[src/rtl/id_defs_pkg.sv]
// Shared decode definitions for the ID stage: opcodes, MEM-slot codes,
// slot field positions, FSM encodings and small helpers.
package id_defs;

  localparam int NREGS = 8;
  localparam int RW    = 3;
  localparam int IMMW  = 3;

  localparam logic [3:0] OP_NOP  = 4'd0;
  localparam logic [3:0] OP_ADD  = 4'd1;
  localparam logic [3:0] OP_SUB  = 4'd2;
  localparam logic [3:0] OP_AND  = 4'd3;
  localparam logic [3:0] OP_ADDI = 4'd4;
  localparam logic [3:0] OP_BRN  = 4'd5;
  localparam logic [3:0] OP_JMP  = 4'd6;

  // Opcode field values carried by the MEM slot
  localparam logic [3:0] MOP_LOAD  = 4'd1;
  localparam logic [3:0] MOP_STORE = 4'd2;

  // Encoded MEM op driven into ID/EX
  localparam logic [1:0] MEM_NOP   = 2'b00;
  localparam logic [1:0] MEM_LOAD  = 2'b01;
  localparam logic [1:0] MEM_STORE = 2'b10;

  localparam int OP_HI  = 15;
  localparam int OP_LO  = 12;
  localparam int RD_HI  = 11;
  localparam int RD_LO  = 9;
  localparam int RS1_HI = 8;
  localparam int RS1_LO = 6;
  localparam int RS2_HI = 5;
  localparam int RS2_LO = 3;
  localparam int IMM_HI = 2;
  localparam int IMM_LO = 0;

  localparam logic [0:0] ST_RUN   = 1'b0;
  localparam logic [0:0] ST_STALL = 1'b1;

  function automatic logic [31:0] sext_imm(input logic [IMMW-1:0] imm);
    return {{(32-IMMW){imm[IMMW-1]}}, imm};
  endfunction

  // r0 is hardwired to zero regardless of what the register file returns
  function automatic logic [31:0] reg_val(input logic [RW-1:0] addr, input logic [31:0] data);
    return (addr == '0) ? 32'd0 : data;
  endfunction

endpackage

[src/rtl/id_stage_slot_decode.sv]
// Decodes one 16-bit issue slot into fields and register-usage flags.
// IS_MEM selects the MEM-slot opcode map instead of the ALU map.
module id_slot_decode
  import id_defs::*;
#(
  parameter bit IS_MEM = 1'b0
) (
  input  logic [15:0]   instr,
  output logic [3:0]    op,
  output logic [RW-1:0] rd,
  output logic [RW-1:0] rs1,
  output logic [RW-1:0] rs2,
  output logic          uses_rs1,
  output logic          uses_rs2,
  output logic          writes_rd,
  output logic [31:0]   imm_sext
);

  logic [3:0] raw_op;

  assign raw_op   = instr[OP_HI:OP_LO];
  assign rd       = instr[RD_HI:RD_LO];
  assign rs1      = instr[RS1_HI:RS1_LO];
  assign rs2      = instr[RS2_HI:RS2_LO];
  assign imm_sext = sext_imm(instr[IMM_HI:IMM_LO]);

  // Unknown opcodes decode as NOP so they can never write or create hazards
  always_comb begin
    op        = OP_NOP;
    uses_rs1  = 1'b0;
    uses_rs2  = 1'b0;
    writes_rd = 1'b0;
    if (IS_MEM == 1'b1) begin
      case (raw_op)
        MOP_LOAD:  begin op = raw_op; uses_rs1 = 1'b1; writes_rd = 1'b1; end
        MOP_STORE: begin op = raw_op; uses_rs1 = 1'b1; uses_rs2  = 1'b1; end
        default:   ;
      endcase
    end else begin
      case (raw_op)
        OP_ADD, OP_SUB, OP_AND: begin
          op = raw_op; uses_rs1 = 1'b1; uses_rs2 = 1'b1; writes_rd = 1'b1;
        end
        OP_ADDI:        begin op = raw_op; uses_rs1 = 1'b1; writes_rd = 1'b1; end
        OP_BRN, OP_JMP: begin op = raw_op; uses_rs1 = 1'b1; end
        default:        ;
      endcase
    end
  end

endmodule

[src/rtl/id_stage.sv]
// Decode stage of the 2-slot VLIW pipe: RF read, load-use stall FSM, ID/EX register.
// Optional ID_SLOT_CONFLICT_EN traps bundles whose two slots write the same register.
module id_stage
  import id_defs::*;
(
  input  logic                clk,
  input  logic                reset,
  input  logic [15:0]         p1_aluInstr,
  input  logic [15:0]         p1_memInstr,
  input  logic [31:0]         p1_pc,
  input  logic                flush,
  input  logic [3:0][31:0]    rf_rdata,
  output logic [3:0][RW-1:0]  rf_raddr,
  output logic                pcWrite,
  output logic                p1_pipeline_regWrite,
  output logic [3:0]          p2_alu_op,
  output logic [RW-1:0]       p2_alu_rd,
  output logic [31:0]         p2_alu_a,
  output logic [31:0]         p2_alu_b,
  output logic                p2_isBranch,
  output logic                isJump,
  output logic [31:0]         pc_branchTarget,
  output logic [31:0]         pc_jumpTarget,
  output logic [1:0]          p2_mem_op,
  output logic [RW-1:0]       p2_mem_rd,
  output logic [31:0]         p2_mem_base,
  output logic [31:0]         p2_mem_wdata,
  output logic                isException,
  output logic [0:0]          dbg_state
);

  logic [3:0]    alu_op, mem_op;
  logic [RW-1:0] alu_rd, alu_rs1, alu_rs2, mem_rd, mem_rs1, mem_rs2;
  logic          alu_u1, alu_u2, alu_wr, mem_u1, mem_u2, mem_wr;
  logic [31:0]   alu_imm, unused_mem_imm;

  logic [0:0]    state;
  logic [31:0]   alu_a_d, alu_b_d, base_d, wdata_d, br_target_d;
  logic [1:0]    mem_op_d;
  logic          hazard, stall, conflict, bubble;

  id_slot_decode #(.IS_MEM(1'b0)) u_alu_dec (
    .instr(p1_aluInstr), .op(alu_op), .rd(alu_rd), .rs1(alu_rs1), .rs2(alu_rs2),
    .uses_rs1(alu_u1), .uses_rs2(alu_u2), .writes_rd(alu_wr), .imm_sext(alu_imm)
  );

  id_slot_decode #(.IS_MEM(1'b1)) u_mem_dec (
    .instr(p1_memInstr), .op(mem_op), .rd(mem_rd), .rs1(mem_rs1), .rs2(mem_rs2),
    .uses_rs1(mem_u1), .uses_rs2(mem_u2), .writes_rd(mem_wr), .imm_sext(unused_mem_imm)
  );

  assign rf_raddr[0] = alu_rs1;
  assign rf_raddr[1] = alu_rs2;
  assign rf_raddr[2] = mem_rs1;
  assign rf_raddr[3] = mem_rs2;

  // Operands a slot does not use are forced to zero so EX sees clean values
  always_comb begin
    alu_a_d     = alu_u1 ? reg_val(alu_rs1, rf_rdata[0]) : 32'd0;
    alu_b_d     = (alu_op == OP_ADDI) ? alu_imm
                : (alu_u2 ? reg_val(alu_rs2, rf_rdata[1]) : 32'd0);
    base_d      = mem_u1 ? reg_val(mem_rs1, rf_rdata[2]) : 32'd0;
    wdata_d     = mem_u2 ? reg_val(mem_rs2, rf_rdata[3]) : 32'd0;
    br_target_d = p1_pc + (alu_imm << 2);
    mem_op_d    = MEM_NOP;
    case (mem_op)
      MOP_LOAD:  mem_op_d = MEM_LOAD;
      MOP_STORE: mem_op_d = MEM_STORE;
      default:   mem_op_d = MEM_NOP;
    endcase
  end

  // A load in EX whose result is needed by any source of the bundle in ID
  assign hazard = (p2_mem_op == MEM_LOAD) && (p2_mem_rd != '0) &&
                  ((alu_u1 && (alu_rs1 == p2_mem_rd)) || (alu_u2 && (alu_rs2 == p2_mem_rd)) ||
                   (mem_u1 && (mem_rs1 == p2_mem_rd)) || (mem_u2 && (mem_rs2 == p2_mem_rd)));

  assign stall                = (state == ST_RUN) && hazard && !flush;
  assign pcWrite              = ~stall;
  assign p1_pipeline_regWrite = ~stall;
  assign dbg_state            = state;

`ifdef ID_SLOT_CONFLICT_EN
  assign conflict = alu_wr && mem_wr && (alu_rd == mem_rd) && (alu_rd != '0);

  // Raised only when the offending bundle would otherwise have issued
  always_ff @(posedge clk) begin
    if (!reset) isException <= 1'b0;
    else        isException <= conflict && !flush && !stall;
  end
`else
  assign conflict    = 1'b0;
  assign isException = 1'b0;
`endif

  assign bubble = flush || stall || conflict;

  always_ff @(posedge clk) begin
    if (!reset) state <= ST_RUN;
    else        state <= stall ? ST_STALL : ST_RUN;

    if (!reset || bubble) begin
      p2_alu_op       <= OP_NOP;
      p2_alu_rd       <= '0;
      p2_alu_a        <= '0;
      p2_alu_b        <= '0;
      p2_isBranch     <= 1'b0;
      isJump          <= 1'b0;
      pc_branchTarget <= '0;
      pc_jumpTarget   <= '0;
      p2_mem_op       <= MEM_NOP;
      p2_mem_rd       <= '0;
      p2_mem_base     <= '0;
      p2_mem_wdata    <= '0;
    end else begin
      p2_alu_op       <= alu_op;
      p2_alu_rd       <= alu_wr ? alu_rd : '0;
      p2_alu_a        <= alu_a_d;
      p2_alu_b        <= alu_b_d;
      p2_isBranch     <= (alu_op == OP_BRN);
      isJump          <= (alu_op == OP_JMP);
      pc_branchTarget <= (alu_op == OP_BRN) ? br_target_d : 32'd0;
      pc_jumpTarget   <= (alu_op == OP_JMP) ? alu_a_d : 32'd0;
      p2_mem_op       <= mem_op_d;
      p2_mem_rd       <= mem_wr ? mem_rd : '0;
      p2_mem_base     <= base_d;
      p2_mem_wdata    <= wdata_d;
    end
  end

endmodule

[config.mk]
export PLATFORM = asap7
export DESIGN_NAME = id_stage
export DESIGN_NICKNAME = d
export VERILOG_FILES = /design/src/rtl/id_defs_pkg.sv /design/src/rtl/id_stage_slot_decode.sv /design/src/rtl/id_stage.sv
export SDC_FILE = /design/constraint.sdc
export NUM_CORES = 1
export LEC_CHECK = 0
export BUFFER_PORTS_ARGS = -buffer_cell BUFx4_ASAP7_75t_R
export CAP_MARGIN = 40
export CORE_UTILIZATION = 40
export CORNER = BC
export DETAILED_ROUTE_END_ITERATION = 8
export PLACE_DENSITY = 0.68
export SLEW_MARGIN = 20
export SYNTH_ARGS = -nofsm -noshare
export SYNTH_HDL_FRONTEND = slang
export SYNTH_SLANG_ARGS = --single-unit
[constraint.sdc]
# times in ps, capacitances in fF
create_clock -name clk -period 465 [get_ports clk]
set_input_delay 23.25 -clock clk [delete_from_list [all_inputs] [get_ports clk]]
set_output_delay 23.25 -clock clk [all_outputs]
set_load 0.5 [all_outputs]
[asap7_excerpts/config.mk]
# From asap7/config.mk (excerpt)
# The design's config.mk overrides what is set with ?=.
export DONT_USE_CELLS          = *x1p*_ASAP7* *xp*_ASAP7*
export DONT_USE_CELLS          += SDF* ICG*
export IO_PLACER_H             ?= M4
export IO_PLACER_V             ?= M5
export MIN_ROUTING_LAYER       ?= M2
export MIN_CLK_ROUTING_LAYER   ?= M4
export MAX_ROUTING_LAYER       ?= M7
[asap7_excerpts/tech.lef]
# From asap7/lef/asap7_tech_1x_201209.lef (excerpt)
LAYER M2
  TYPE ROUTING ;
  DIRECTION HORIZONTAL ;
  WIDTH 0.018 ;
  PITCH 0.045 0.036 ;
END M2
LAYER M3
  TYPE ROUTING ;
  DIRECTION VERTICAL ;
  PITCH 0.036 ;
  WIDTH 0.018 ;
END M3
LAYER M4
  TYPE ROUTING ;
  DIRECTION HORIZONTAL ;
  PITCH 0.048 ;
  WIDTH 0.024 ;
END M4
LAYER M5
  TYPE ROUTING ;
  DIRECTION VERTICAL ;
  PITCH 0.048 ;
  WIDTH 0.024 ;
END M5
LAYER M6
  TYPE ROUTING ;
  DIRECTION HORIZONTAL ;
  PITCH 0.064 ;
  WIDTH 0.032 ;
END M6
LAYER M7
  TYPE ROUTING ;
  DIRECTION VERTICAL ;
  PITCH 0.064 ;
  WIDTH 0.032 ;
  TYPE ROUTING ;
  DIRECTION VERTICAL ;
END M7
# From asap7/lef/asap7sc7p5t_28_R_1x_220121a.lef (excerpt)
SITE asap7sc7p5t
  CLASS CORE ;
  SIZE 0.054 BY 0.270 ;
END asap7sc7p5t
[asap7_excerpts/setRC.tcl]
# From asap7/setRC.tcl (excerpt)
# kohm/um and fF/um, for estimates until the routed wires are extracted.
set_layer_rc -layer M2 -resistance 4.62311E-02 -capacitance 1.84542E-01
set_layer_rc -layer M3 -resistance 3.63251E-02 -capacitance 1.53955E-01
set_layer_rc -layer M4 -resistance 2.03083E-02 -capacitance 1.89434E-01
set_layer_rc -layer M5 -resistance 1.93005E-02 -capacitance 1.71593E-01
set_layer_rc -layer M6 -resistance 1.18619E-02 -capacitance 1.76146E-01
set_layer_rc -layer M7 -resistance 1.25311E-02 -capacitance 1.47030E-01
set_wire_rc -signal -resistance 3.23151E-02 -capacitance 1.73323E-01
set_wire_rc -clock -resistance 5.13971E-02 -capacitance 1.44549E-01
[asap7_excerpts/cells.lib]
/* Parts of the Liberty data used for synthesis and timing (excerpt, values as in the source).
   Cells: for some kinds of gate, the type with the most total area after synthesis of run 1. Some
   cells of the worst setup path after synthesis of run 1 are included. Delay tables are given for
   some arcs of that path. Units and nominal conditions, the same in each file, are given once.
   Other cells, attributes and tables are omitted. */
/* asap7/lib/NLDM/asap7sc7p5t_INVBUF_RVT_FF_nldm_220122.lib.gz */
library (asap7sc7p5t_INVBUF_RVT_FF_nldm_211120) {
  delay_model : table_lookup;
  capacitive_load_unit (1,ff);
  leakage_power_unit : "1pW";
  time_unit : "1ps";
  voltage_unit : "1V";
  nom_temperature : 0;
  nom_voltage : 0.77;
  operating_conditions (PVT_0P77V_0C) {
    process : 1;
    temperature : 0;
    voltage : 0.77;
  }
  cell (INVx1_ASAP7_75t_R) {
    area : 0.04374;
    leakage_power () {
      value : 32.6162;
    }
    pin (Y) {
      direction : output;
      function : "!A";
      max_capacitance : 46.08;
    }
    pin (A) {
      direction : input;
      capacitance : 0.683716;
      rise_capacitance : 0.683678;
      fall_capacitance : 0.683716;
    }
  }
}
/* asap7/lib/NLDM/asap7sc7p5t_SIMPLE_RVT_FF_nldm_211120.lib.gz */
library (asap7sc7p5t_SIMPLE_RVT_FF_nldm_250407) {
  lu_table_template (delay_template_7x7) {
    variable_1 : input_net_transition;
    variable_2 : total_output_net_capacitance;
  }
  cell (AND2x2_ASAP7_75t_R) {
    area : 0.08748;
    cell_leakage_power : 91.3895;
    leakage_power () {
      value : 91.3895;
    }
    pin (Y) {
      direction : output;
      function : "(A * B)";
      max_capacitance : 92.16;
      timing () {
        related_pin : "B";
        timing_sense : positive_unate;
        timing_type : combinational;
        cell_rise (delay_template_7x7) {
          index_1 ("5, 10, 20, 40, 80, 160, 320");
          index_2 ("1.44, 2.88, 5.76, 11.52, 23.04, 46.08, 92.16");
          values ( \
            "14.5526, 17.064, 21.3821, 29.3052, 44.6323, 75.0805, 135.871", \
            "16.0074, 18.5079, 22.8394, 30.7643, 46.0984, 76.553, 137.348", \
            "18.674, 21.1732, 25.5252, 33.439, 48.7714, 79.2408, 140.036", \
            "22.2, 24.7497, 29.1523, 37.1895, 52.5519, 83.0027, 143.811", \
            "26.787, 29.3834, 33.8191, 41.8233, 57.2419, 87.7866, 148.593", \
            "32.2677, 35.0826, 39.6322, 47.6557, 62.9111, 93.4601, 154.605", \
            "38.3376, 41.5458, 46.4652, 54.6509, 69.957, 100.328, 161.188" \
          );
        }
      }
    }
    pin (A) {
      direction : input;
      capacitance : 0.565527;
      rise_capacitance : 0.565527;
      fall_capacitance : 0.554236;
    }
    pin (B) {
      direction : input;
      capacitance : 0.577011;
      rise_capacitance : 0.576139;
      fall_capacitance : 0.577011;
    }
  }
  cell (NOR2x1_ASAP7_75t_R) {
    area : 0.08748;
    pin (Y) {
      direction : output;
      function : "(!A * !B)";
      max_capacitance : 46.08;
      timing () {
        related_pin : "A";
        timing_sense : negative_unate;
        timing_type : combinational;
        cell_rise (delay_template_7x7) {
          index_1 ("5, 10, 20, 40, 80, 160, 320");
          index_2 ("0.72, 1.44, 2.88, 5.76, 11.52, 23.04, 46.08");
          values ( \
            "6.86443, 8.7756, 12.5136, 19.903, 34.6269, 64.0376, 122.84", \
            "8.09743, 10.0696, 13.8263, 21.2394, 35.9857, 65.4102, 124.214", \
            "9.68593, 12.0373, 16.2116, 23.694, 38.4751, 67.9067, 126.715", \
            "11.8207, 14.7139, 19.708, 28.227, 43.2802, 72.8003, 131.671", \
            "14.3046, 18.1744, 24.5239, 34.8944, 52.2046, 82.3969, 141.324", \
            "17.0951, 22.3245, 30.7872, 44.084, 65.2124, 100.05, 160.623", \
            "20.6172, 27.5904, 38.7637, 56.2782, 83.3718, 126.063, 195.986" \
          );
        }
      }
    }
    pin (A) {
      direction : input;
      capacitance : 1.08944;
      rise_capacitance : 1.05275;
      fall_capacitance : 1.08944;
    }
    pin (B) {
      direction : input;
      capacitance : 1.10419;
      rise_capacitance : 1.10419;
      fall_capacitance : 1.10223;
    }
  }
}
/* asap7/lib/NLDM/asap7sc7p5t_SEQ_RVT_FF_nldm_220123.lib */
library (asap7sc7p5t_SEQ_RVT_FF_nldm_220123) {
  cell (DFFHQNx1_ASAP7_75t_R) {
    area : 0.2916;
    leakage_power () {
      value : 150.698;
    }
    pin (QN) {
      direction : output;
      function : "IQN";
      max_capacitance : 46.08;
    }
    pin (CLK) {
      direction : input;
      capacitance : 0.52201;
      rise_capacitance : 0.517449;
      fall_capacitance : 0.52201;
    }
    pin (D) {
      direction : input;
      capacitance : 0.62135;
      rise_capacitance : 0.62135;
      fall_capacitance : 0.619256;
    }
    ff (IQN,IQNN) {
      clocked_on : "CLK";
      next_state : "!D";
    }
  }
}
======== After elaboration in Yosys (flattened, before gate mapping) ========
Cells that the tools add are included.
storage, ports and cells
  register bits ........................... 207
  input bits .............................. 195
  output and inout bits ................... 222
  logic and storage cells ................. 85
operators by class
  add/subtract/negate cells ............... 1
  equality and inequality tests ........... 18
  mux-type cells .......................... 15
  bitwise logic cells ..................... 8
  reduce and logical (&&, ||, !) cells .... 30
operators by type and width
  kind                                                                    number
  32-bit two-way mux                                                      5
  32-bit adder                                                            1
  4-bit by 3-bit equality test with 1-bit output (second input constant)  6
  4-bit by 2-bit equality test with 1-bit output (second input constant)  4
  3-bit equality test                                                     4
  4-bit by 1-bit equality test with 1-bit output (second input constant)  3
  3-bit logical NOT                                                       4
  2-bit OR reduction                                                      5
  3-bit OR reduction                                                      3
  1-bit logical AND                                                       8
  4-bit two-way mux                                                       2
  1-bit inverter                                                          8
  1-bit two-way mux                                                       7
  6-bit OR reduction                                                      1
  1-bit logical OR                                                        5
  2-bit one-hot mux with 2 select lines                                   1
  4-bit OR reduction                                                      1
  3-bit nonzero test                                                      1
  2-bit by 1-bit equality test with 1-bit output (second input constant)  1
  1-bit logical NOT                                                       2

======== Longest topological paths before layout ========
Gate-level depths: netlist of run 1.
  word-level depth ........................ 13
  gate-level depth with buffers ........... 9
  mapped depth without buffers ............ 8

======== Modules after synthesis ========
A second synthesis of run 1 with hierarchy kept.
second synthesis, totals
  cell total of the unflattened synthesis .. 1166
  area, all modules ....................... 143.803 µm²
by module, submodules not included
  module                      instances  cells an instance  area an instance (µm²)  seq. area each (µm²)
  id_stage                    1          1057               135.507                 60.361
  id_slot_decode (u_alu_dec)  1          56                 4.214                   0.000
  id_slot_decode (u_mem_dec)  1          53                 4.082                   0.000

======== Least setup slack after synthesis of run 1 ========
OpenSTA, ideal clock, no wires.
  path type ............................... register to register
  start point ............................. reg p2_mem_rd[1]
  end point ............................... reg pc_branchTarget[3]
  library setup time ...................... 15.0 ps
  arrival ................................. 236.4 ps
  required time ........................... 450.0 ps
  path slack .............................. 213.6 ps
  cell stages (with the launch flop) ...... 10
  path buffers ............................ 2
  period minus slack after synthesis ...... 251.4 ps
  cell sequence ........................... DFFHQNx1 XOR2x2 AND5x1 AO221x1 OA211x2 NOR2x1 BUFx3 AND4x2 BUFx3 AND2x2
between the ends
  cells in the longest elaborated chain, start to end .. 11
  elaborated cells on any way between the ends .. 19
  those cells by class .................... eq/ne (4); reduce/logical (15)
RTL lines
  what                                   RTL line         RTL
  start: declaration                     id_stage.sv:25   output logic [RW-1:0] p2_mem_rd,
  start signal: assignment               id_stage.sv:125  p2_mem_rd <= mem_wr ? mem_rd : '0;
  3-bit equality test                    id_stage.sv:75   ((alu_u1 && (alu_rs1 == p2_mem_rd)) || (alu_u2 && (alu_rs2 == p2_mem_rd)) ||
  1-bit logical AND                      id_stage.sv:75
  1-bit logical OR (2 in series)         id_stage.sv:75
  1-bit logical OR                       id_stage.sv:76   (mem_u1 && (mem_rs1 == p2_mem_rd)) || (mem_u2 && (mem_rs2 == p2_mem_rd)));
  1-bit logical AND *                    id_stage.sv:74   assign hazard = (p2_mem_op == MEM_LOAD) && (p2_mem_rd != '0) &&
  1-bit logical AND * (2 in series)      id_stage.sv:78   assign stall = (state == ST_RUN) && hazard && !flush;
  1-bit logical OR *                     id_stage.sv:96   assign bubble = flush || stall || conflict;
  1-bit logical OR *                     id_stage.sv:102  if (!reset || bubble) begin
  2-bit OR reduction (no source line) *  -
  end signal: assignment                 id_stage.sv:122  pc_branchTarget <= (alu_op == OP_BRN) ? br_target_d : 32'd0;
  end: declaration                       id_stage.sv:22   output logic [31:0] pc_branchTarget,
Mark *: on every way between the ends. The rest lies on a longest branch, timed or not.
A chain may end at the register's enable or synchronous reset.

======== Final worst setup path of run 1 ========
  start point ............................. reg p2_mem_rd[1]
  end point ............................... reg pc_branchTarget[1]
The elaborated chain is that of the path after synthesis.

======== Use of the excerpt's cells after synthesis of run 1 ========
cells by type
  library cell                   number  total area (µm²)
  DFFHQNx1                       206     60.070
  AND2x2                         146     12.772
  INVx1                          248     10.848
  NOR2x1                         13      1.137
  types not in the excerpt (32)  445     46.802
  all cells                      1058    131.628

======== Worst setup path after synthesis of run 1, arc by arc ========
OpenSTA, ideal clock, no wires.
start of the path
  path type ............................... register to register
  launch clock arrival .................... 0.0 ps
arc by arc
  library cell  arc      edge in and out  input transition (ps)  load capacitance (fF)  cell delay (ps)  output arrival (ps)
  DFFHQNx1      CLK->QN  rise->rise       0.0                    5.00                   47.7             47.7
  XOR2x2        A->Y     rise->fall       37.8                   0.55                   26.6             74.3
  AND5x1        E->Y     fall->fall       7.1                    0.53                   17.4             91.8
  AO221x1       C->Y     fall->fall       6.1                    0.57                   20.7             112.5
  OA211x2       A2->Y    fall->fall       8.1                    2.35                   24.8             137.3
  NOR2x1        A->Y     fall->rise       13.6                   1.32                   10.4             147.7
  BUFx3         A->Y     rise->rise       12.0                   6.06                   18.5             166.2
  AND4x2        D->Y     rise->rise       15.3                   4.52                   33.8             200.0
  BUFx3         A->Y     rise->rise       21.5                   5.67                   20.6             220.6
  AND2x2        B->Y     rise->rise       14.7                   0.62                   15.8             236.4
at the end point
  arrival ................................. 236.4 ps
  required time ........................... 450.0 ps
  path slack .............................. 213.6 ps

==> flow_summary.ini, run 1 <==
[logic_synthesis]
syn_area_um2 = 132
synth.top_cell.area_share_pct = 45.6
ys_async_sr_fraction_pct = 0
synthMostInstantiatedCell = INVx1
synth_top_area_cell = DFFHQNx1
syn_inst = 1058
synth_ff_type = DFFHQNx1
synth-seq-cells = 206
synth_area_per_cell_um2 = 0.124
yosysWarnings = 1
synth_seq_area_share_pct = 45.6
yosys-top-cells-area = DFFHQNx1 46%, AND2x2 9.7%, INVx1 8.2%
ys_top_cells_by_count = 248 x INVx1, 206 x DFFHQNx1, 146 x AND2x2
yosysUniqueCellTypes = 36

[floorplan]
die_w_um = 20.1
row_count = 66
num_io_pins = 417
dieArea_um2 = 406
core-area_um2 = 322
floorplan.initialDensity_pct = 40.8
fp.dieH_um = 20.1

[setup_path]
cp-end-kind = flip-flop
worstSetupPathType = flip-flop to flip-flop
r2r_setup_slack_ps = 121
slowest_delay_ps = 64
critPathMaxFanout = 33
path_depth = 9
start_kind = flip-flop
arrival_ps = 405
r2r-start = p2_mem_rd[1]$_SDFF_PP0_
r2r_cells = 9
crit_start = p2_mem_rd[1]$_SDFF_PP0_
crit_slowest_cell = AND4x2
endpoint = pc_branchTarget[1]$_SDFF_PP0_
required_ps = 526
crit_path_cell_trace = XOR2x2 -> AND5x1 -> AO221x1 -> OA211x2 -> NOR2x1 -> BUFx3 -> AND4x2 -> AND2x2 -> BUFx2
path_delay_family = simple AND/OR/NAND/NOR gates
reg2reg_to = pc_branchTarget[1]$_SDFF_PP0_
crit_buf_inv = 2

[grt]
overflow = 0
grt_pass1_wl_um = 6280
grtUsageTotal_pct = 12.3
grt_pass1_vias = 10900
grt_max_degree = 65

[clock_tree]
numCtsBuffers = 25
clock_path_buffers = 3
clk_latency_ps = 72
clk_pin_slew_worst_paths_ps = 12
htree_levels = 1
cts_resized = 0
postCtsSetupBuffers = 0
root_buffer = BUFx4
cts_sinks = 206
cts_tree = done
cts-hold-fix-buffers = 316

[cells_and_area]
area_growth_pct = 60.3
final_util_pct = 65.5
final_layout_size_suffix_gt1_share_pct = 61.8
finalNetCount = 2075
nFillCells = 1414
antenna_cells = 0

[timing]
clock.fmax_mhz = 2910
drv_slew = 0
rsz0062_at_grt = false
tightest_slew_ps = 182
period_needed_ps = 344
fin_tns_setup_ps = 0
hold_viol = 0
slew_headroom_pct = 43.0
setup_viol = 0
clock_skew_ps = 5.23
finalCritPeriodShare_pct = 74.0

[route]
drc = 0
drt_first_pass_iters = 4
vias = 12400
drt-total-wl_um = 4430
final_antenna_net_count = 0
wl_per_cell_um = 2.19
wl_m4_um = 632
vias_per_cell = 6.14
drtIter0Drc = 252
dr_wl_m3_um = 2140
m2Wirelength_um = 1370

[pwr]
powerDensity_nw_per_um2 = 7220
ir_worst_vdd_mv = 2.29
p_leak_uw = 0.146

[placed_design]
hpwl_um = 2860
io_buffers = 411
gp_congestion = 0.577

[hold_path]
hold_class = input pin to flip-flop

[status]
outcome = finished, final reports clean

[flow_run]
drv_cap = 0
## tightest hold or removal path, stage by stage
cell     delay [ps]
BUFx4            19
INVx1             8
AO21x1           16
NAND2x1           6
AND3x1           11
## routing by layer
layer	part of all wire [%]	track usage [%]
M2	31	24.4
M3	48	24.9
M4	14	5.51
M5	6.7	5.33
M6	0	0
M7	0	0
## stage by stage
step	worst slack, ps	total power, µW	hold slack [ps]	cells	area (µm²)
6_report	121	1520	1.43	2026	211
3_5_place_dp	126	917	40.9	1526	172
2_1_floorplan	214	833	22.7	1059	132
3_3_place_gp	128	916	40.7	1526	172
5_1_grt	109	1560	0.395	2026	211
4_1_cts	130	1490	-32.6	1884	201
## cell usage in the layout (no fill, tap or decap), drive strengths merged
cell | synthesis | layout
AND2 | 146 | 146
AND3 | 78 | 78
AND4 | 12 | 12
AND5 | 15 | 15
AO21 | 49 | 49
AO211 | 1 | 1
AO22 | 4 | 4
AO221 | 7 | 7
AO31 | 3 | 3
AO32 | 5 | 5
AOI21 | 5 | 5
AOI211 | 2 | 2
AOI22 | 2 | 2
BUF | 80 | 912
DFFHQN | 206 | 206
FA | 1 | 1
INV | 249 | 252
NAND2 | 22 | 22
NOR2 | 13 | 13
OA21 | 16 | 16
OA211 | 6 | 6
OA22 | 2 | 2
OA31 | 3 | 3
OAI21 | 4 | 4
OAI22 | 1 | 1
OR2 | 10 | 10
OR3 | 23 | 23
OR4 | 22 | 22
OR5 | 4 | 4
TIELO | 1 | 2
XNOR2 | 36 | 36
XOR2 | 30 | 30
## cell families (layout without fill, tap and decap cells)
kind of cell,count (synthesis),in the layout,share of synthesized area (%)
flops,206,206,45.6
fa+ha+maj,1,1,0.155
simple gates,345,345,23.7
other cells,1,2,0.0332
buf+inv,329,1164,12.9
compound gates,110,110,9.47
xor+xnor,66,66,8.04
## cell type report
| cell class | count | area, µm² | area share [%] |
|---|---|---|---|
| Clock buffer | 39 | 5.63 | 2.67 |
| Clock inverter | 3 | 0.262 | 0.124 |
| Inverter | 249 | 10.9 | 5.17 |
| Multi-Input combinational cell | 522 | 54.5 | 25.8 |
| Sequential cell | 206 | 60.1 | 28.5 |
| Tap cell | 132 | 3.85 | 1.82 |
| Tie cell | 2 | 0.0875 | 0.0415 |
| Timing Repair Buffer | 873 | 75.7 | 35.9 |
## sequential cells by signal, indices dropped and copies added (netlist names)
signal	flops
p2_mem_base	32
p2_mem_wdata	32
isJump	1
dbg_state	1
p2_alu_a	32
p2_mem_rd	3
pc_branchTarget	32
p2_alu_op	3
pc_jumpTarget	32
p2_isBranch	1
p2_alu_rd	3
p2_mem_op	2
p2_alu_b	32
## report_power, final
group | total (µW) | switching (µW) | leakage (µW) | internal [µW]
combinational | 288 | 105 | 0.107 | 182
sequential | 682 | 2.60 | 0.0339 | 680
clock | 552 | 251 | 0.00488 | 301
total | 1520 | 359 | 0.146 | 1160
## worst min-delay path by stage
stage                       from                       endpoint  slack, ps  cells past startpoint
finish                  p1_pc[5]  pc_branchTarget[6]$_SDFF_PP0_          1                      5
global route         rf_rdata[8]    pc_jumpTarget[8]$_SDFF_PP0_        0.4                      5
CTS                 rf_rdata[71]      p2_mem_base[7]$_SDFF_PP0_        -33                      2
detailed placement  rf_rdata[19]   pc_jumpTarget[19]$_SDFF_PP0_         41                      2
global placement    rf_rdata[20]        p2_alu_a[20]$_SDFF_PP0_         41                      2
floorplan            rf_rdata[0]         p2_alu_a[0]$_SDFF_PP0_         23                      1
Power figures use the tool's default switching activity.
==> run 2: changes to the inputs <==
clock period = 340 ps   (was 465 ps; I/O delays follow)
==> run 2 against run 1 <==
  * Flip-flop and latch count did not move
  * Setup slack worse by 99 ps
  * Largest cell class unchanged
  * Critical path type unchanged
  * Wire length up 11%
  * Critical endpoint is now p2_mem_base[6]$_SDFF_PP0_
  * Sequential share of layout area is 1.2 points lower
  * Clock skew down 0.25 ps
  * Sequential power is 37% higher
  * Non-clock buffer count is 139 higher
==> flow_summary.ini, run 2 (synthesized netlist as in run 1, its figures left out) <==
[setup_path]
reg2reg_to = p2_mem_base[6]$_SDFF_PP0_
arrival_ps = 383
r2r_setup_slack_ps = 22
start_kind = flip-flop
r2r_cells = 10
critPathMaxFanout = 32
endpoint = p2_mem_base[6]$_SDFF_PP0_
slowest_delay_ps = 53
crit_path_cell_trace = XOR2x2 -> AND5x1 -> AO221x1 -> OA211x2 -> NOR2x1 -> BUFx3 -> AND4x1 -> BUFx3 -> AND2x2 -> BUFx2
crit_slowest_cell = DFFHQNx1
worstSetupPathType = flip-flop to flip-flop
required_ps = 405
crit_start = p2_mem_rd[0]$_SDFF_PP0_
r2r-start = p2_mem_rd[0]$_SDFF_PP0_
cp-end-kind = flip-flop
path_common_cell = BUFx3

[timing]
slew_headroom_pct = 40.3
fin_tns_setup_ps = 0
hold_viol = 0
drv_slew = 0
period_needed_ps = 318
clock.fmax_mhz = 3140
clock_skew_ps = 4.98
rsz0062_at_grt = false
tightest_slew_ps = 191
finalCritPeriodShare_pct = 93.6
setup_viol = 0

[clock_tree]
root_buffer = BUFx4
clk_pin_slew_worst_paths_ps = 14
numCtsBuffers = 25
cts_tree = done
clk_latency_ps = 71
cts_sinks = 206
htree_levels = 1
clock_path_buffers = 3

[route]
wl_per_cell_um = 2.28
drtIter0Drc = 281
vias = 13400
dr_wl_m3_um = 2450
drc = 0
m2Wirelength_um = 1460
top_layer_used = M6
vias_per_cell = 6.21
drt-total-wl_um = 4930
wl_m4_um = 697
drt_first_pass_iters = 4
final_antenna_net_count = 0

[grt]
grt_max_degree = 73
overflow = 0
grt_pass1_wl_um = 6150
grtUsageTotal_pct = 12.0
grt_pass1_vias = 11100

[pwr]
p_sw_share_pct = 23.8
intPower_uw = 1580
pwr-share-seq_pct = 45.0
p_leak_uw = 0.152
power.switching_uw = 493
ir_worst_vdd_mv = 3.49
p_clk_share_pct = 34.1
powerDensity_nw_per_um2 = 9390
comb_power_share_pct = 20.9

[flow_run]
drv_cap = 0

[cells_and_area]
final_util_pct = 68.4
final_layout_size_suffix_gt1_share_pct = 64.3
area_growth_pct = 67.6
nFillCells = 1294
finalNetCount = 2214
multi_input_area_um2 = 54.5
layout.area.seq_um2 = 60.1
layout_commonest_cell = BUFx2
antenna_cells = 0
layout_common_cells = 599 x BUFx2, 414 x BUFx4, 248 x INVx1, 206 x DFFHQNx1, 146 x AND2x2

[floorplan]
row_count = 66
die_w_um = 20.1
fp.dieH_um = 20.1
dieArea_um2 = 406
num_io_pins = 417
floorplan.initialDensity_pct = 40.8
core-area_um2 = 322

[status]
outcome = finished, final reports clean

[placed_design]
io_buffers = 411
hpwl_um = 2890
gp_congestion = 0.577

[hold_path]
hold_class = input pin to flip-flop
-- run 2: cell count changes in the layout (fill, tap and decap cells not counted) --
cell,delta
BUFx12,-1
BUFx4f,-1
BUFx3,+3
BUFx6f,+1
INVx6,-1
BUFx2,+132
INVx3,+1
-- run 2: critical path: cells and delay by family, from the launching register on --
family | cells | cell delay [ps]
buffers and inverters | 3 | 76
and+or+nand+nor | 4 | 94
DFF | 1 | 53
xor gates and xnor gates | 1 | 28
AOI/OAI and AO/OA | 2 | 48
-- run 2: area by class of cell --
| cell class | instances | share of cell area, % |
|---|---|---|
| clock inverters | 3 | 0.0991 |
| inverters | 249 | 4.94 |
| tie cells | 2 | 0.0397 |
| multi-input cells | 522 | 24.7 |
| clock buffers | 34 | 2.29 |
| well taps | 132 | 1.74 |
| repair buffers | 1012 | 39.0 |
| flip-flops and latches | 206 | 27.2 |
-- run 2: per-stage QoR --
stage	std cells	cell area (µm²)	hold slack, ps	worst slack, ps	power [µW]
after CTS	1883	200	-37.4	29.1	1990
after detailed placement	1530	172	34.6	36.3	1260
after global routing	2160	221	-1.23	15.8	2120
after global placement	1530	172	34.4	38.1	1250
final	2160	221	1.88	21.7	2070
after floorplan	1059	132	16.5	88.6	1140
-- run 2: what timing repair did --
| action | 4_1_cts | 5_1_grt |
|---|---|---|
| hold buffers | 316 | 277 |
| setup buffers | 0 | 0 |
| hold endpoints to repair | 191 | 127 |
| resized for setup | 0 | 0 |
-- run 2: worst min path at each step --
stage,start,end,slack (ps),depth (start not counted)
global placement,rf_rdata[19],pc_jumpTarget[19]$_SDFF_PP0_,34,2
finish,rf_rdata[122],p2_mem_wdata[26]$_SDFF_PP0_,2,5
floorplan,rf_rdata[0],p2_alu_a[0]$_SDFF_PP0_,16,1
CTS,rf_rdata[109],p2_mem_wdata[13]$_SDFF_PP0_,-37,2
detailed placement,rf_rdata[19],pc_jumpTarget[19]$_SDFF_PP0_,35,2
global route,rf_rdata[122],p2_mem_wdata[26]$_SDFF_PP0_,-1,5
-- run 2: layer usage --
layer / vias up / track usage (%)
M2: 6777 / 24.4
M7: - / 0
M6: 0 / 0
M3: 1194 / 24.5
M4: 287 / 4.98
M1: 5152 / -
M5: 4 / 4.80
-- run 2: power groups by stage --
stage	Sequential (µW)	Clock [µW]	Combinational [µW]
3_5_place_dp	962	0	293
3_3_place_gp	962	0	292
5_1_grt	933	737	447
6_report	934	706	433
4_1_cts	934	701	357
2_1_floorplan	962	0	177
==> run 3: changes to the inputs <==
--- a/config.mk
+++ b/config.mk
@@ -12,3 +12,3 @@
 export DETAILED_ROUTE_END_ITERATION = 8
-export PLACE_DENSITY = 0.68
+export PLACE_DENSITY = 0.67
 export SLEW_MARGIN = 20
@@ -16,2 +16,4 @@
 export SYNTH_HDL_FRONTEND = slang
+export SYNTH_HIERARCHICAL = 1
+export SYNTH_MINIMUM_KEEP_SIZE = 0
 export SYNTH_SLANG_ARGS = --single-unit
==> constraint.sdc (replaced) <==
# times in ps, capacitances in fF
create_clock -name clk -period 340 [get_ports clk]
set_input_delay 68 -clock clk [delete_from_list [all_inputs] [get_ports clk]]
set_output_delay 68 -clock clk [all_outputs]
set_load 0.5 [all_outputs]
==> run 3 against run 2 <==
  * Non-clock buffer count decreased by 579
  * Flip-flop and latch count increased by 1
  * Via count decreased by 23%
  * Synthesized cell count increased by 7.2%
  * Combinational power decreased by 13%
  * Maximum frequency decreased by 1.3%
  * Largest cell class is now multi-input combinational cells
==> flow_summary.ini, run 3 <==
[route]
drc = 0
final_antenna_net_count = 0
vias_per_cell = 6.30
drtIter0Drc = 209
drt_first_pass_iters = 4
drt-total-wl_um = 3670
wl_per_cell_um = 2.23
vias = 10400

[cells_and_area]
finalNetCount = 1687
area_growth_pct = 33.1
final_util_pct = 53.9
layout_commonest_cell = BUFx4
final_layout_size_suffix_gt1_share_pct = 50.7
multi_input_area_um2 = 62.9
layout_common_cells = 415 x BUFx4, 238 x INVx1, 204 x DFFHQNx1, 146 x AND2x2, 113 x AND3x1
antenna_cells = 0
nFillCells = 1808
layout.area.seq_um2 = 60.4

[pwr]
p_sw_share_pct = 23.4
pwr-share-seq_pct = 45.5
comb_power_share_pct = 18.2
ir_worst_vdd_mv = 3.35
powerDensity_nw_per_um2 = 10900
p_clk_share_pct = 36.2
p_leak_uw = 0.132
intPower_uw = 1570
power.switching_uw = 481

[timing]
fin_tns_setup_ps = 0
tightest_slew_ps = 77.6
finalCritPeriodShare_pct = 94.8
clock_skew_ps = 6.29
setup_ws_ps = 17.6
setup_viol = 0
drv_slew = 0
period_needed_ps = 322
rsz0062_at_grt = false
clock.fmax_mhz = 3100
hold_viol = 0
slew_headroom_pct = 75.8

[setup_path]
worstSetupPathType = flip-flop to primary output
critPathMaxFanout = 19
cp-end-kind = primary output
crit_start = p2_mem_rd[1]$_SDFF_PP0_
r2r-start = p2_mem_rd[1]$_SDFF_PP0_
required_ps = 272
start_kind = flip-flop
arrival_ps = 254

[grt]
grt_max_degree = 47
grt_pass1_vias = 9682
overflow = 0
grtUsageTotal_pct = 9.95
grt_pass1_wl_um = 5400

[floorplan]
num_io_pins = 417
dieArea_um2 = 433
row_count = 69
core-area_um2 = 349
die_w_um = 20.8
fp.dieH_um = 20.8
floorplan.initialDensity_pct = 40.5

[clock_tree]
cts_sinks = 207
root_buffer = BUFx4
postCtsSetupBuffers = 0
cts_tree = done
cts-hold-fix-buffers = 0
clk_pin_slew_worst_paths_ps = 12
clk_latency_ps = 73
clock_path_buffers = 3
numCtsBuffers = 24
cts_resized = 3
htree_levels = 1

[placed_design]
gp_congestion = 0.557
place_ws_ps = 14.8
hpwl_um = 3060
io_buffers = 412

[logic_synthesis]
syn_inst = 1134
syn_area_um2 = 141
synth_area_per_cell_um2 = 0.125
yosysWarnings = 34

[flow_run]
drv_cap = 0

[hold_path]
hold_class = input pin to flip-flop
hp-start = rf_rdata[29]

[status]
outcome = finished, final reports clean
[run 3: through the flow]
step           instance area (µm²)  cells  hold WS (ps)  total power (µW)
6_report                       188   1643          9.39              2060
3_5_place_dp                   182   1604          85.7              1340
4_1_cts                        188   1643          5.13              2070
3_3_place_gp                   182   1604          85.5              1340
5_1_grt                        188   1643          2.83              2110
2_1_floorplan                  142   1135          67.5              1220
[run 3: worst max-delay path: stages (launching register included)]
cell and delay [ps]:
DFFHQNx2 53, XNOR2x2 29, OR4x1 26, AND4x1 17, OR2x6 26, BUFx4 24
[run 3: power by group through the flow]
stage,combinational (µW),clock [µW],sequential [µW]
2_1_floorplan,251,0,964
3_3_place_gp,375,0,965
3_5_place_dp,375,0,965
4_1_cts,376,755,936
5_1_grt,390,787,935
6_report,375,744,936
[run 3: metal layers]
metal | wire (µm) | GRT usage (%) | vias to the layer above
M7 | 0 | 0 | -
M5 | 295 | 4.21 | 2
M4 | 557 | 6.11 | 258
M2 | 1210 | 19.4 | 5171
M1 | - | - | 4226
M3 | 1600 | 19.3 | 693
M6 | 0 | 0 | 0
[run 3: final cells by class]
cell class	instances	area share, %
multi-input cells	583	33.4
flip-flops and latches	207	32.1
repair buffers	433	23.7
inverters	238	5.53
clock buffers	39	3.07
well taps	138	2.14
tie cells	4	0.0929
clock inverters	1	0.0387
[run 3: worst paths after layout]
check,cells after the start,slack [ps],endpoint
worst max-delay path,5,18,p1_pipeline_regWrite
worst min-delay path,2,9,p2_alu_a[29]$_SDFF_PP0_
worst max register to register,8,76,pc_jumpTarget[17]$_SDFF_PP0_
worst min register to register,4,98,p2_alu_op[0]$_SDFF_PP0_
